===== config.mk =====
export PLATFORM = ihp-sg13g2
export DESIGN_NAME = ir_queue
export DESIGN_NICKNAME = d
export VERILOG_FILES = /design/src/rtl/ir_pkg.sv /design/src/rtl/ir_fifo.sv /design/src/rtl/ir_queue.sv
export SDC_FILE = /design/constraint.sdc
export NUM_CORES = 1
export LEC_CHECK = 0
export ABC_AREA = 1
export BUFFER_PORTS_ARGS = -buffer_cell sg13g2_buf_2
export CAP_MARGIN = 20
export CORE_MARGIN = 35
export CORE_UTILIZATION = 35
export CTS_CLUSTER_SIZE = 4
export DETAILED_ROUTE_END_ITERATION = 12
export GPL_ROUTABILITY_DRIVEN = 0
export PLACE_DENSITY = 0.57
export SYNTH_ARGS = -nofsm -noshare
export SYNTH_HDL_FRONTEND = slang
export SYNTH_SLANG_ARGS = --single-unit
export TNS_END_PERCENT = 30

===== constraint.sdc =====
create_clock -name CLK -period 1.7 [get_ports CLK]
set_clock_uncertainty 0.1 [all_clocks]
set_input_delay 0 -clock CLK [delete_from_list [all_inputs] [get_ports CLK]]
set_output_delay 0 -clock CLK [all_outputs]
set_load 0.01 [all_outputs]

===== src/rtl/ir_pkg.sv =====
// Shared constants for the instruction queue: MIPS field bit positions
// and the instruction word width.
package ir_pkg;

   localparam int INS_WIDTH = 32;

   // Field boundaries within a 32-bit MIPS instruction word
   localparam int OP_MSB    = 31;
   localparam int OP_LSB    = 26;
   localparam int RS_MSB    = 25;
   localparam int RS_LSB    = 21;
   localparam int RT_MSB    = 20;
   localparam int RT_LSB    = 16;
   localparam int RD_MSB    = 15;
   localparam int RD_LSB    = 11;
   localparam int SA_MSB    = 10;
   localparam int SA_LSB    = 6;
   localparam int FUNCT_MSB = 5;
   localparam int FUNCT_LSB = 0;
   localparam int IMM_MSB   = 15;
   localparam int IMM_LSB   = 0;
   localparam int ADDR_MSB  = 25;
   localparam int ADDR_LSB  = 0;

endpackage : ir_pkg


===== src/rtl/ir_fifo.sv =====
// Circular buffer of DEPTH instruction words, each tagged with its PC.
// The caller gates push/pop against full/empty; flush empties the buffer.
module ir_fifo
   import ir_pkg::*;
#(
   parameter int DEPTH     = 4,
   parameter int PC_WIDTH  = 32,
   parameter int CNT_WIDTH = $clog2(DEPTH) + 1
) (
   input  logic                 CLK,
   input  logic                 RST_n,
   input  logic                 push,
   input  logic                 pop,
   input  logic                 flush,
   input  logic [INS_WIDTH-1:0] wr_data,
   input  logic [PC_WIDTH-1:0]  wr_pc,
   output logic [INS_WIDTH-1:0] rd_data,
   output logic [PC_WIDTH-1:0]  rd_pc,
   output logic [CNT_WIDTH-1:0] count,
   output logic                 full,
   output logic                 empty
);

   localparam int PTR_W = $clog2(DEPTH);
   localparam int ENT_W = INS_WIDTH + PC_WIDTH;

   logic [ENT_W-1:0] mem [DEPTH];
   logic [PTR_W-1:0] wr_ptr;
   logic [PTR_W-1:0] rd_ptr;

   // Write the incoming word and its PC at the tail
   // NOTE: storage carries no reset; only pointers and count define which entries are live.
   always_ff @(posedge CLK) begin
      if (push) begin
         mem[wr_ptr] <= {wr_data, wr_pc};
      end
   end

   // Pointer and occupancy tracking; pointers wrap naturally since DEPTH is a power of 2
   // NOTE: sequential state uses non-blocking assignments so all registers update from pre-edge values.
   always_ff @(posedge CLK or negedge RST_n) begin
      if (!RST_n) begin
         wr_ptr <= '0;
         rd_ptr <= '0;
         count  <= '0;
      end else if (flush) begin
         wr_ptr <= '0;
         rd_ptr <= '0;
         count  <= '0;
      end else begin
         if (push) wr_ptr <= wr_ptr + PTR_W'(1);
         if (pop)  rd_ptr <= rd_ptr + PTR_W'(1);
         if (push && !pop)      count <= count + CNT_WIDTH'(1);
         else if (pop && !push) count <= count - CNT_WIDTH'(1);
      end
   end

   assign {rd_data, rd_pc} = mem[rd_ptr];
   assign full  = (count == CNT_WIDTH'(DEPTH));
   assign empty = (count == '0);

endmodule : ir_fifo


===== src/rtl/ir_queue.sv =====
// Instruction queue: FIFO of fetched words feeding a registered current
// instruction stage, with handshaking, flush, underrun flag and MIPS decode.
module ir_queue
   import ir_pkg::*;
#(
   parameter int DEPTH     = 4,
   parameter int PC_WIDTH  = 32,
   parameter int CNT_WIDTH = $clog2(DEPTH) + 1
) (
   input  logic                 CLK,
   input  logic                 RST_n,
   input  logic                 In_valid,
   output logic                 In_ready,
   input  logic [INS_WIDTH-1:0] Data_in,
   input  logic [PC_WIDTH-1:0]  PC_in,
   input  logic                 IRWre,
   input  logic                 Flush,
   output logic                 Ins_valid,
   output logic [INS_WIDTH-1:0] Ins_Data,
   output logic [PC_WIDTH-1:0]  PC_out,
   output logic [5:0]           Op_code,
   output logic [4:0]           Rs_reg,
   output logic [4:0]           Rt_reg,
   output logic [4:0]           Rd_reg,
   output logic [4:0]           Sa_number,
   output logic [5:0]           Funct,
   output logic [15:0]          Imm_number,
   output logic [25:0]          Addr_number,
   output logic [CNT_WIDTH-1:0] Count,
   output logic                 Underrun
);

   logic                 fifo_push;
   logic                 fifo_pop;
   logic                 fifo_full;
   logic                 fifo_empty;
   logic [INS_WIDTH-1:0] head_data;
   logic [PC_WIDTH-1:0]  head_pc;

   // Flush blocks both handshakes; a pop needs a non-empty queue
   assign In_ready  = !fifo_full && !Flush;
   assign fifo_push = In_valid && In_ready;
   assign fifo_pop  = IRWre && !fifo_empty && !Flush;

   ir_fifo #(
      .DEPTH     (DEPTH),
      .PC_WIDTH  (PC_WIDTH),
      .CNT_WIDTH (CNT_WIDTH)
   ) u_fifo (
      .CLK     (CLK),
      .RST_n   (RST_n),
      .push    (fifo_push),
      .pop     (fifo_pop),
      .flush   (Flush),
      .wr_data (Data_in),
      .wr_pc   (PC_in),
      .rd_data (head_data),
      .rd_pc   (head_pc),
      .count   (Count),
      .full    (fifo_full),
      .empty   (fifo_empty)
   );

   // Current instruction stage: load head on advance, invalidate on flush or empty advance
   always_ff @(posedge CLK or negedge RST_n) begin
      if (!RST_n) begin
         Ins_valid <= 1'b0;
         Ins_Data  <= '0;
         PC_out    <= '0;
         Underrun  <= 1'b0;
      end else begin
         Underrun <= IRWre && fifo_empty && !Flush;
         if (Flush) begin
            Ins_valid <= 1'b0;
         end else if (IRWre) begin
            Ins_valid <= !fifo_empty;
            if (!fifo_empty) begin
               Ins_Data <= head_data;
               PC_out   <= head_pc;
            end
         end
      end
   end

   // Field decode is taken from the current instruction only, never the FIFO head
   assign Op_code     = Ins_Data[OP_MSB:OP_LSB];
   assign Rs_reg      = Ins_Data[RS_MSB:RS_LSB];
   assign Rt_reg      = Ins_Data[RT_MSB:RT_LSB];
   assign Rd_reg      = Ins_Data[RD_MSB:RD_LSB];
   assign Sa_number   = Ins_Data[SA_MSB:SA_LSB];
   assign Funct       = Ins_Data[FUNCT_MSB:FUNCT_LSB];
   assign Imm_number  = Ins_Data[IMM_MSB:IMM_LSB];
   assign Addr_number = Ins_Data[ADDR_MSB:ADDR_LSB];

endmodule : ir_queue


===== ihp-sg13g2_excerpts/config.mk =====
# Excerpt of ihp-sg13g2/config.mk
# A value set with ?= is a default, which the design's own settings replace.
export DONT_USE_CELLS += \
sg13g2_lgcp_1 \
sg13g2_sighold \
sg13g2_slgcp_1 \
sg13g2_dfrbp_2
export IO_PLACER_V ?= Metal2
export IO_PLACER_H ?= Metal3
export MIN_ROUTING_LAYER    ?= Metal2
export MAX_ROUTING_LAYER    ?= Metal5

===== ihp-sg13g2_excerpts/tech.lef =====
# Excerpt of ihp-sg13g2/lef/sg13g2_tech.lef
LAYER Metal1
  TYPE ROUTING ;
  DIRECTION HORIZONTAL ;
  PITCH 0.42 ;
  WIDTH 0.16 ;
END Metal1
LAYER Metal2
  TYPE ROUTING ;
  DIRECTION VERTICAL ;
  PITCH 0.48 ;
  WIDTH 0.20 ;
END Metal2
LAYER Metal3
  TYPE ROUTING ;
  DIRECTION HORIZONTAL ;
  PITCH 0.42 ;
  WIDTH 0.20 ;
END Metal3
LAYER Metal4
  TYPE ROUTING ;
  DIRECTION VERTICAL ;
  PITCH 0.48 ;
  WIDTH 0.20 ;
END Metal4
LAYER Metal5
  TYPE ROUTING ;
  DIRECTION HORIZONTAL ;
  PITCH 0.42 ;
  WIDTH 0.20 ;
END Metal5
# Excerpt of ihp-sg13g2/lef/sg13g2_stdcell.lef
SITE CoreSite
  CLASS CORE ;
  SIZE 0.48 BY 3.78 ;
END CoreSite

===== ihp-sg13g2_excerpts/setRC.tcl =====
# Excerpt of ihp-sg13g2/setRC.tcl
# kohm/um and pF/um, for estimates until the routed wires are extracted.
set_layer_rc -layer Metal2 -resistance 2.53519E-03 -capacitance 1.69121E-04
set_layer_rc -layer Metal3 -resistance 1.54329E-03 -capacitance 1.82832E-04
set_layer_rc -layer Metal4 -resistance 6.31424E-04 -capacitance 1.66454E-04
set_layer_rc -layer Metal5 -resistance 6.84051E-04 -capacitance 8.57431E-05
set_wire_rc -signal -resistance 2.07259E-03 -capacitance 1.73072E-04
set_wire_rc -clock -resistance 2.48603E-03 -capacitance 1.44812E-04

===== ihp-sg13g2_excerpts/cells.lib =====
/* Excerpt of the cell library that the flow read, with its values unchanged. It holds, for a
   selection of cell families, the type with the most total area after synthesis of the first run.
   Some cells of the worst setup path after layout of the first run are included. Delay tables are
   given for some arcs of that path. Further tables are examples, with their first few index points
   only. Other cells, attributes and tables are omitted. */
/* ihp-sg13g2/lib/sg13g2_stdcell_typ_1p20V_25C.lib */
library (sg13g2_stdcell_typ_1p20V_25C) {
  delay_model : table_lookup;
  capacitive_load_unit (1,pf);
  leakage_power_unit : "1pW";
  time_unit : "1ns";
  voltage_unit : "1V";
  nom_temperature : 25;
  nom_voltage : 1.2;
  operating_conditions (sg13g2_stdcell_typ_1p20V_25C) {
    process : 1;
    temperature : 25;
    voltage : 1.2;
  }
  lu_table_template (TIMING_DELAY_7x7ds1) {
    variable_1 : input_net_transition;
    variable_2 : total_output_net_capacitance;
  }
  power_lut_template (passive_POWER_7x1ds1) {
    variable_1 : input_transition_time;
  }
  cell (sg13g2_buf_1) {
    area : 7.2576;
    cell_leakage_power : 110.317;
    pin (X) {
      direction : "output";
      function : "A";
      max_capacitance : 0.3;
    }
    pin (A) {
      direction : "input";
      capacitance : 0.00226339;
    }
  }
  cell (sg13g2_buf_8) {
    area : 23.5872;
    pin (X) {
      direction : "output";
      function : "A";
      max_capacitance : 2.4;
      timing () {
        related_pin : "A";
        timing_sense : positive_unate;
        timing_type : combinational;
        cell_rise (TIMING_DELAY_7x7ds1) {
          index_1 ("0.0186, 0.0966, 0.174, 0.3294, 0.6408, 1.263, 2.5074");
          index_2 ("0.001, 0.1872, 0.312, 0.5184, 0.864, 1.44, 2.4");
          values ( \
            "0.0558704, 0.128711, 0.172578, 0.244419, 0.365035, 0.565099, 0.898737", \
            "0.0936785, 0.167695, 0.211413, 0.283443, 0.403843, 0.604508, 0.938082", \
            "0.118276, 0.194256, 0.23788, 0.309986, 0.430223, 0.630608, 0.964049", \
            "0.153844, 0.234287, 0.277558, 0.348997, 0.468887, 0.668695, 1.00243", \
            "0.202884, 0.292883, 0.335451, 0.406911, 0.526009, 0.725633, 1.05896", \
            "0.269509, 0.377137, 0.419155, 0.489546, 0.608051, 0.806617, 1.13888", \
            "0.359444, 0.487487, 0.536873, 0.606497, 0.725066, 0.923544, 1.25452" \
          );
        }
      }
    }
    pin (A) {
      direction : "input";
      capacitance : 0.00856578;
    }
  }
  cell (sg13g2_dfrbpq_1) {
    area : 48.9888;
    cell_leakage_power : 510.516;
    pin (Q) {
      direction : "output";
      function : "IQ";
      max_capacitance : 0.3;
    }
    pin (CLK) {
      direction : "input";
      capacitance : 0.00276968;
      internal_power () {
        rise_power (passive_POWER_7x1ds1) {
          index_1 ("0.0186, 0.0966, 0.174");
          values ( \
            "0.0110468, 0.0106605, 0.0106869" \
          );
        }
      }
    }
    pin (D) {
      direction : "input";
      capacitance : 0.00141962;
    }
    pin (RESET_B) {
      direction : "input";
      capacitance : 0.00508666;
    }
    ff (IQ,IQN) {
      clear : "RESET_B'";
      clocked_on : "CLK";
      next_state : "D";
    }
  }
  cell (sg13g2_inv_1) {
    area : 5.4432;
    pin (Y) {
      direction : "output";
      function : "!(A)";
      max_capacitance : 0.3;
      timing () {
        related_pin : "A";
        timing_sense : negative_unate;
        timing_type : combinational;
        cell_rise (TIMING_DELAY_7x7ds1) {
          index_1 ("0.0186, 0.0966, 0.174, 0.3294, 0.6408, 1.263, 2.5074");
          index_2 ("0.001, 0.0234, 0.039, 0.0648, 0.108, 0.18, 0.3");
          values ( \
            "0.0205647, 0.0848969, 0.128137, 0.199515, 0.318905, 0.518173, 0.849492", \
            "0.0398334, 0.127379, 0.172342, 0.243951, 0.363448, 0.563548, 0.894211", \
            "0.0494593, 0.16103, 0.211237, 0.285953, 0.405855, 0.604919, 0.93662", \
            "0.06145, 0.213087, 0.276414, 0.363301, 0.491278, 0.693125, 1.02497", \
            "0.0755205, 0.288689, 0.374069, 0.487653, 0.64212, 0.86334, 1.20383", \
            "0.0904964, 0.386189, 0.508826, 0.663145, 0.869187, 1.1435, 1.52963", \
            "0.103076, 0.507299, 0.680755, 0.904929, 1.19043, 1.56201, 2.05537" \
          );
        }
      }
    }
    pin (A) {
      direction : "input";
      capacitance : 0.00286745;
    }
  }
  cell (sg13g2_mux2_1) {
    area : 18.144;
    cell_leakage_power : 246.339;
    pin (X) {
      direction : "output";
      function : "(!S*A0)+(S*A1)";
      max_capacitance : 0.3;
      timing () {
        related_pin : "A1";
        timing_sense : positive_unate;
        timing_type : combinational;
        cell_fall (TIMING_DELAY_7x7ds1) {
          index_1 ("0.0186, 0.0966, 0.174, 0.3294, 0.6408, 1.263, 2.5074");
          index_2 ("0.001, 0.0234, 0.039, 0.0648, 0.108, 0.18, 0.3");
          values ( \
            "0.0969935, 0.171768, 0.209285, 0.267736, 0.364094, 0.52397, 0.790293", \
            "0.128675, 0.204437, 0.242149, 0.300674, 0.397011, 0.557194, 0.823168", \
            "0.152699, 0.230586, 0.268573, 0.327502, 0.423945, 0.58401, 0.850178", \
            "0.188545, 0.271794, 0.310339, 0.370033, 0.467021, 0.627078, 0.893433", \
            "0.239042, 0.332715, 0.372456, 0.432614, 0.529993, 0.690466, 0.957403", \
            "0.306832, 0.41617, 0.459313, 0.521213, 0.618894, 0.779639, 1.04617", \
            "0.400154, 0.532625, 0.581955, 0.649399, 0.748703, 0.910653, 1.17651" \
          );
        }
      }
    }
    pin (A0) {
      direction : "input";
      capacitance : 0.00278055;
    }
    pin (A1) {
      direction : "input";
      capacitance : 0.00288461;
    }
    pin (S) {
      direction : "input";
      capacitance : 0.00505031;
    }
  }
  cell (sg13g2_nand2_1) {
    area : 7.2576;
    cell_leakage_power : 81.2456;
    pin (Y) {
      direction : "output";
      function : "!(A*B)";
      max_capacitance : 0.3;
    }
    pin (A) {
      direction : "input";
      capacitance : 0.00288593;
    }
    pin (B) {
      direction : "input";
      capacitance : 0.00297812;
    }
  }
  cell (sg13g2_o21ai_1) {
    area : 9.072;
    cell_leakage_power : 126.64;
    pin (Y) {
      direction : "output";
      function : "!((A1+A2)*B1)";
      max_capacitance : 0.3;
    }
    pin (A1) {
      direction : "input";
      capacitance : 0.00337155;
    }
    pin (A2) {
      direction : "input";
      capacitance : 0.0033406;
    }
    pin (B1) {
      direction : "input";
      capacitance : 0.00320963;
    }
  }
}

; ---- After elaboration in Yosys (flattened, before gate mapping)
; Memory sizes are Yosys's and may differ from the RTL's. A register that Yosys moved wholly into a read port is not among the register bits.
; Index checks and enable logic that the tools add are counted.
; Widths: inputs -> output; s select.
[word_totals]
ff_bits = 9
ram_bits = 256
input_bits = 69
output_inout_bits = 144
elab_cells = 44
mem_count = 1
[memory_table]
columns = memory, depth, word_bits, rd, rd_ports_with_merged_regs, write_ports, line_no
row1 = u_fifo.mem, 4, 64, 1, 1, 1, ir_fifo.sv:27  ; logic [ENT_W-1:0] mem [DEPTH];
[op_classes]
n_addsub = 4
n_eq_ne = 1
muxes = 11
bitwise = 2
reduce_logical = 20
[ops]
columns = operator, count
row1 = $mux 3, 3
row2 = $logic_and 1x1->1, 8
row3 = $mux 2, 4
row4 = $logic_not 1->1, 6
row5 = $reduce_bool 2->1, 3
row6 = $add 2x1->2 const B, 2
row7 = $mux 1, 4
row8 = $add 3x1->3 const B, 1
row9 = $eq 3x3->1 const B, 1
row10 = $logic_not 3->1, 1
row11 = $reduce_and 3->1, 1
row12 = $reduce_bool 3->1, 1
row13 = $sub 3x1->3 const B, 1
row14 = $not 1->1, 2

; ---- Logic depth before layout (Yosys ltp)
; Gate-level depths: netlist of the first run.
[logic_depth]
depth_word = 9
ltp_mapped = 10
depth_no_buf = 10

; ---- By module
; Synthesis of the first run repeated with hierarchy kept, for this count alone.
[hier_totals]
cells_unflattened = 1674
area_unflattened_um2 = 27483.9
[by_module_without_submodules]
columns = mod, n_inst, cells_per_inst, area_per_inst_um2, seq_area_each_um2
row1 = ir_fifo, 1, 1311, 21895.6, 12884.1
row2 = ir_queue, 1, 363, 5588.4, 3233.3

; ---- Worst setup path after synthesis of the first run
; Ideal clock, no wire load.
[synth_path]
kind = reg-to-reg
from = reg u_fifo.count[0]
to = mem u_fifo.mem[1][10] (netlist name)
setup_time_ns = 0.127
arrival_time_ns = 0.941
required_time_ns = 1.473
path_slack_ns = 0.532
stages_incl_launch_ff = 10
n_path_buf = 3
period_less_slack_ns = 1.168
cell_sequence = dfrbpq_1 > nor2_2 > nand2_1 > nand3_1 > inv_2 > nand3_1 > buf_2 > buf_4 > buf_4 > o21ai_1
[synth_between]
elab_chain_len = 6
[synth_rtl]
columns = element, line_no
row1 = start: declaration, ir_fifo.sv:19  ; output logic [CNT_WIDTH-1:0] count,
row2 = start signal: assignment, ir_fifo.sv:53  ; if (push && !pop) count <= count + CNT_WIDTH'(1);
row3 = start signal: assignment, ir_fifo.sv:54  ; else if (pop && !push) count <= count - CNT_WIDTH'(1);
row4 = $eq 3x3->1, ir_fifo.sv:59  ; assign full = (count == CNT_WIDTH'(DEPTH));
row5 = $logic_not 1->1, ir_queue.sv:41  ; assign In_ready = !fifo_full && !Flush;
row6 = $logic_and 1x1->1, ir_queue.sv:41
row7 = $logic_and 1x1->1, ir_queue.sv:42  ; assign fifo_push = In_valid && In_ready;
row8 = $mux 1, ir_fifo.sv:34  ; if (push) begin
row9 = $mux 1 (not written as such), ir_fifo.sv:35  ; mem[wr_ptr] <= {wr_data, wr_pc};
row10 = end: declaration, ir_fifo.sv:27
; Every way passes these cells.

; ---- The excerpt's cells in the synthesized netlist of the first run
[synth_cells_by_type]
columns = cell_type, count, area_um2
row1 = dfrbpq_1, 329, 16117.3
row2 = o21ai_1, 451, 4091.5
row3 = nand2_1, 271, 1966.8
row4 = mux2_1, 64, 1161.2
row5 = buf_1, 114, 827.4
row6 = inv_1, 137, 745.7
row7 = types not in the excerpt (13), 226, 2240.8
row8 = total, 1592, 27150.7

; ---- Slew, load and delay along the final worst setup path of the first run
; Extracted parasitics: loads include the wires, and delays are computed at the effective capacitance, not at the whole load.
[layout_launch]
kind = reg-to-reg
launch_clock_arrival_ns = 0.3204
[layout_arcs]
columns = cell_type, arc, edges, wire_delay_in_ns, input_transition_ns, load_cap_pF, arc_delay_ns
row1 = dfrbpq_1, CLK to Q, rise to fall, 0.0000, 0.0210, 0.0352, 0.2361
row2 = inv_1, A to Y, fall to rise, 0.0006, 0.1130, 0.0310, 0.1569
row3 = buf_8, A to X, rise to rise, 0.0004, 0.1396, 0.0259, 0.1173
row4 = buf_2, A to X, rise to rise, 0.0004, 0.0314, 0.0458, 0.1300
row5 = buf_1, A to X, rise to rise, 0.0018, 0.1020, 0.0432, 0.2057
row6 = a21oi_1, A1 to Y, rise to fall, 0.0005, 0.1809, 0.0070, 0.1221
row7 = o21ai_1, B1 to Y, fall to rise, 0.0001, 0.0841, 0.0140, 0.1006
row8 = o21ai_1, B1 to Y, rise to fall, 0.0003, 0.1725, 0.0059, 0.0917
row9 = mux2_1, A1 to X, fall to fall, 0.0001, 0.0695, 0.0018, 0.1202
[layout_path_end]
arrival_time_ns = 1.6051
required_time_ns = 1.7986
path_slack_ns = 0.1935

==> results of run 1 <==
## through the flow
| stage | cell area [µm²] | power [mW] | worst slack, ns | instances | hold slack (ns) |
|---|---|---|---|---|---|
| floorplan | 29000 | 19.7 | 0.532 | 1847 | -0.0589 |
| global placement | 30900 | 22.0 | 0.207 | 2074 | 0.0885 |
| detailed placement | 30900 | 22.1 | 0.200 | 2074 | 0.0917 |
| CTS | 37100 | 35.3 | 0.0493 | 2258 | 0.115 |
| global route | 37100 | 36.5 | 0.0211 | 2258 | 0.129 |
| finish | 37100 | 35.0 | 0.193 | 2258 | 0.158 |
## layout make-up
| type | count | area, µm² | area share |
|---|---|---|---|
| tie cells | 256 | 1860 | 0.0500 |
| clock inverters | 2 | 12.7 | 0.000342 |
| clock buffers | 113 | 5130 | 0.138 |
| flip-flops and latches | 329 | 16100 | 0.434 |
| repair buffers | 478 | 4750 | 0.128 |
| multi-input cells | 941 | 8510 | 0.229 |
| inverters | 139 | 766 | 0.0206 |
## synthesized netlist by cell type
cell        n
buf_4      57
nand2b_1    1
nand2_1   271
a21o_1      1
dfrbpq_1  329
o21ai_1   451
buf_2      11
buf_1     114
nand2_2     2
nor2_1     69
nand3_1     9
nor2b_1     2
a21oi_1    67
nor2_2      2
nor3_1      2
inv_1     137
inv_2       2
tiehi       1
mux2_1     64
## final timing paths
check / start / to / cells past startpoint / slack (ns)
worst min register to register: u_fifo.mem[0][0] / u_fifo.mem[0][0] / 2 / 0.18
worst min-delay path: IRWre / Ins_valid / 5 / 0.16
worst max-delay path: u_fifo.rd_ptr[0] / PC_out[6] / 8 / 0.19
max in group asynchronous: RST_n / u_fifo.wr_ptr[1] / 4 / 0.79
worst max register to register: u_fifo.rd_ptr[0] / PC_out[6] / 8 / 0.19
min in group asynchronous: RST_n / Ins_Data[5] / 2 / 0.25
## metal layers
layer   vias to the layer above  part of all wire  track usage
Metal4                        9            0.0091     0.000791
Metal3                      101              0.47        0.108
Metal1                     6507                 -            -
Metal5                        -           0.00044            0
Metal2                     5420              0.52        0.142
## registers in the layout (all words and copies together) (netlist names)
register / count
u_fifo.wr_ptr: 2
u_fifo.count: 3
u_fifo.mem: 256
Ins_Data: 32
Ins_valid: 1
Underrun: 1
u_fifo.rd_ptr: 2
PC_out: 32
## power groups by stage
stage	registers (mW)	logic, mW	clock network, mW
after floorplan	16.3	3.49	0
after global placement	16.4	5.55	0
after detailed placement	16.5	5.63	0
after CTS	16.5	5.76	13.0
after global routing	16.7	6.40	13.4
final	16.4	5.63	12.9
## cells in the final DEF (no fill, tap or decap), drive strengths merged
master and n:
inv 141, nor2b 2, tiehi 256, nand3 9
mux2 64, a21oi 67, dlygate4sd3 69, nor2 71
nand2b 1, nor3 2, o21ai 451, buf 522
nand2 273, dfrbpq 329, a21o 1
## logic make-up after synthesis
family,count (synthesis),share of synthesized area
AOI/OAI and AO/OA,519,0.174
and+or+nand+nor,358,0.0972
DFF,329,0.594
buffers and inverters,321,0.0926
muxes,64,0.0428
other,1,0.000267
## repair_timing
action | 4_1_cts | 5_1_grt
hold buffers | 69 | 0
setup endpoints to repair | 0 | 1
resized for setup | 0 | 2
endpoints found under the hold margin | 267 | 0
## tightest hold or removal path, cell delays in order
cell and delay (ns):
dlygate4sd3_1 0.35, buf_2 0.07, inv_1 0.04, nand3_1 0.04, nand2_1 0.04
==> qor.txt, run 1 <==
status - finished, violations left
failing checks - fanout limit
slowest CP cell - dfrbpq_1
sequential share of power - 0.469
ant diodes - 0
Synth area leaders - dfrbpq_1 59%, o21ai_1 15%, nand2_1 7.2%, mux2_1 4.3%, buf_1 3.0%
Worst setup SP type - register
postcts setup bufs - 0
Slew Limit Fails - 0
Layout Nets - 2,314
root buffer cell - buf_16
post-route clock period utilization - 0.886
Top Ports - 213
post-synth top area cell - dfrbpq_1
sequential area share after synthesis - 0.594
Final Util - 0.490
vias - 12,000
final-layout fill cell count - 4,268
sw frac - 0.216
first-pass GRT wire length - 88.2 mm
Synth Register Bits - 329
site row count - 72
Metal2 Wirelength - 30.6 mm
fmax - 664 MHz
Worst-Skew Late Latency - 0.32 ns
Vias/cell - 5.33
Psw - 7.57 mW
setup tns final - 0 ns
DRC viols - 0
crit-path cells - inv_1 > buf_8 > buf_2 > buf_1 > a21oi_1 > o21ai_1 > o21ai_1 > mux2_1
CP arrival - 1.61 ns
Max Cap Viol - 0
Starting Density - 0.358
initial antenna violation count - 0
Peak VDD IR - 37.2 mV
RSZ-0062 raised after global routing - no
Static Leakage - 2720 nW
Least-Margin Pin Slew - 0.264 ns
minimum clock period - 1.51 ns
Chip Width - 349 µm
relative slew slack - 0.895
cell area after synthesis - 0.0272 mm²
Clk pin slew, worst setup/hold paths - 0.02 ns
Avg Cell Area, Syn - 17.1 µm²
drt initial violations - 386
Total GRT Usage - 0.0620
number of buffers created by CTS - 100
Pwr Density - 942 mW/mm²
Die ar. - 0.121 mm²
Setup CP Type - reg -> reg
total number of yosys warnings - 1
Pint - 27.4 mW
WP data required - 1.80 ns
depth of the CTS H-tree - 4
Taps Inserted - 0
share of layout cells above drive strength 1 - 0.167
total wire length - 58.6 mm
Final ANT Viol Nets - 0
worst stage delay on the critical path - 0.24 ns
# setup viols final - 0
pin count of the biggest net entering global routing - 17
wire length per cell - 26.0 µm
delay-heaviest family, CP - buffers and inverters
post-DP HPWL - 44.8 mm
CORE AREA - 0.0758 mm²
Crit. End Element - register
clk buf depth - 3
grt ovf - 0
combinational power share - 0.161
vias in the first global route - 12,800
Worst Path Max Fanout - 8
DR WL Metal3 - 27.5 mm
WP buf/inv - 4
CTS tree - built
clock power share - 0.370
Die Ht - 349 µm
max-fanout violation count - 1
wire length on Metal4 - 533 µm
Crit path top cell by count - o21ai_1
# port buffers - 212
Distinct cells, synth - 19
share of the synthesized area in the top cell type - 0.594
Hold Crit Class - in -> reg
CTS Sinks - 329
Layout area overhead - 36.8%
drt pass-1 iters - 4
Fin. Hold Viols - 0
Mapped Cells - 1,592
Power figures use the tool's default switching activity.
==> run 2, diff against run 1 <==
--- a/config.mk
+++ b/config.mk
@@ -9,5 +9,5 @@
 export BUFFER_PORTS_ARGS = -buffer_cell sg13g2_buf_2
 export CAP_MARGIN = 20
-export CORE_MARGIN = 35
+export CORE_MARGIN = 20
 export CORE_UTILIZATION = 35
 export CTS_CLUSTER_SIZE = 4
==> constraint.sdc (replaced) <==
create_clock -name CLK -period 1.7 [get_ports CLK]
set_clock_uncertainty 0.1 [all_clocks]
set_input_delay 0.085 -clock CLK [delete_from_list [all_inputs] [get_ports CLK]]
set_output_delay 0.085 -clock CLK [all_outputs]
set_load 0.01 [all_outputs]
==> qor.txt, run 2 (same netlist as run 1, synthesis figures left out) <==
Setup CP Type - reg -> reg
vias in the first global route - 12,600 (-1.4%)
max-fanout violation count - 1 (unchanged)
Chip Width - 319 µm (-8.6%)
Least-Margin Pin Slew - 0.235 ns (-0.0288 ns)
setup tns final - 0 ns (unchanged)
Crit. End Element - register
relative slew slack - 0.906 (+0.0115)
# port buffers - 212 (unchanged)
Hold Crit Class - in -> async
Max Cap Viol - 0 (unchanged)
ant diodes - 0 (unchanged)
Final ANT Viol Nets - 0 (unchanged)
reg2reg start - u_fifo.rd_ptr[0]
clk buf depth - 3 (unchanged)
sequential share of power - 0.470 (about the same)
Psw - 7.50 mW (-0.95%)
failing checks - fanout limit
Largest Register - u_fifo.mem
fmax - 664 MHz (about the same)
clock power share - 0.369 (about the same)
wire length per cell - 24.4 µm (-5.9%)
RSZ-0062 raised after global routing - no
delay-heaviest family, CP - buffers and inverters
crit-path cells - inv_1 > buf_4 > buf_2 > buf_2 > o21ai_1 > o21ai_1 > mux2_1
WP depth - 7 (-1)
cells on worst reg2reg path - 7 (-1)
worst stage delay on the critical path - 0.28 ns (+0.04 ns)
Starting Density - 0.359 (+0.000619)
vias - 11,900 (-1.1%)
DRC viols - 0 (unchanged)
Critical Path Start - u_fifo.rd_ptr[0]
Slew Limit Fails - 0 (unchanged)
post-DP HPWL - 41.7 mm (-7.0%)
CP arrival - 1.60 ns (about the same)
Worst Path Max Fanout - 8 (unchanged)
status - finished, violations left
Peak VDD IR - 26.0 mV (-30%)
Clk pin slew, worst setup/hold paths - 0.02 ns (about the same)
flop2flop setup slack - 0.19 ns (about the same)
combinational power share - 0.161 (about the same)
Pwr Density - 938 mW/mm² (-0.35%)
share of layout cells above drive strength 1 - 0.169 (+0.00169)
Static Leakage - 2700 nW (-0.58%)
commonest non-fill, non-tap cell in the layout - o21ai_1
first-pass GRT wire length - 85.7 mm (-2.9%)
Largest register FFs - 256 (unchanged)
Worst setup SP type - register
post-route clock period utilization - 0.885 (about the same)
Power, Total - 34.9 mW (-0.14%)
WP buf/inv - 4 (unchanged)
grt ovf - 0 (unchanged)
Worst-Skew Late Latency - 0.32 ns (about the same)
WP data required - 1.80 ns (about the same)
site row count - 72 (unchanged)
sw frac - 0.215 (-0.00176)
total wire length - 55.5 mm (-5.4%)
Top Ports - 213 (unchanged)
depth of the CTS H-tree - 4 (unchanged)
root buffer cell - buf_16
Layout area overhead - 37.1%
Fin. Hold Viols - 0 (unchanged)
Total GRT Usage - 0.0706 (+0.00864)
Layout Nets - 2,327 (+0.56%)
Die Ht - 319 µm (-8.6%)
most frequent cells in the layout - 451 x o21ai_1, 329 x dfrbpq_1, 271 x nand2_1
top flop regs - u_fifo.mem (256), Ins_Data (32), PC_out (32)
CORE AREA - 0.0756 mm² (-0.17%)
CTS Sinks - 329 (unchanged)
minimum clock period - 1.51 ns (-0.00134 ns)
drt pass-1 iters - 4 (unchanged)
# setup viols final - 0 (unchanged)
Taps Inserted - 0 (unchanged)
Die ar. - 0.101 mm² (-16%)
CP Capture Point - PC_out[29]
Worst R2R End - PC_out[29]
drt initial violations - 438 (+13%)
pin count of the biggest net entering global routing - 17 (unchanged)
Pint - 27.4 mW (about the same)
CTS tree - built
Vias/cell - 5.24 (-1.6%)
initial antenna violation count - 0 (unchanged)
slowest CP cell - dfrbpq_1
number of buffers created by CTS - 100 (unchanged)
[run 2: cell count changes in the layout (fill, tap and decap cells not counted), sizes merged]
cell,delta
dlygate4sd3,-2
buf,+15
[run 2: cell type report]
type | instances | area, µm²
Fill cell | 4293 | 38400
Sequential cell | 329 | 16100
Multi-Input combinational cell | 941 | 8510
Clock buffer | 113 | 5130
Timing Repair Buffer | 491 | 4840
Tie cell | 256 | 1860
Inverter | 139 | 760
Clock inverter | 2 | 12.7
[run 2: per-layer routing]
metal,wire length (µm),vias up,track usage
Metal5,0,-,0
Metal3,25700,118,0.121
Metal4,488,0,0
Metal2,29200,5250,0.166
Metal1,-,6540,-
[run 2: worst min-delay path by stage]
stage	start	endpoint	slack, ns	cells past startpoint
2_1_floorplan	Flush	u_fifo.rd_ptr[1]	0.04	1
3_3_place_gp	Flush	u_fifo.rd_ptr[1]	0.18	2
3_5_place_dp	Flush	u_fifo.rd_ptr[1]	0.17	2
4_1_cts	RST_n	Ins_Data[20]	0.01	1
5_1_grt	RST_n	Ins_Data[20]	0.02	1
6_report	RST_n	Ins_Data[20]	0.004	1
[run 2: worst reg2reg max path, stage by stage, from the launching register on]
cell      delay (ns)
dfrbpq_1        0.28
inv_1           0.18
buf_4           0.17
buf_2           0.14
buf_2           0.15
o21ai_1         0.08
o21ai_1         0.16
mux2_1          0.13
[run 2: power by group through the flow]
stage	combinational, mW	clock, mW	sequential, mW
final	5.61	12.9	16.4
after global routing	6.34	13.4	16.7
after CTS	5.70	13.0	16.5
after detailed placement	5.56	0	16.5
after global placement	5.47	0	16.4
after floorplan	3.49	0	16.3
[run 2: repair_timing]
item	in CTS	in global routing
endpoints found under the hold margin	265	0
setup buffers	0	3
hold buffers	67	0
setup endpoints to repair	0	23
gates resized for setup	0	4
[run 2: per-stage QoR]
stage / utilization / setup WS, ns / instance area, µm² / std cells / hold WS (ns)
after global routing: 0.492 / 0.00474 / 37200 / 2271 / 0.0166
after CTS: 0.492 / 0.0557 / 37200 / 2268 / 0.0103
after floorplan: - / 0.532 / 29000 / 1847 / 0.0437
after detailed placement: 0.409 / 0.0577 / 31000 / 2086 / 0.174
after global placement: 0.409 / 0.155 / 30900 / 2083 / 0.176
final: 0.492 / 0.195 / 37200 / 2271 / 0.00370
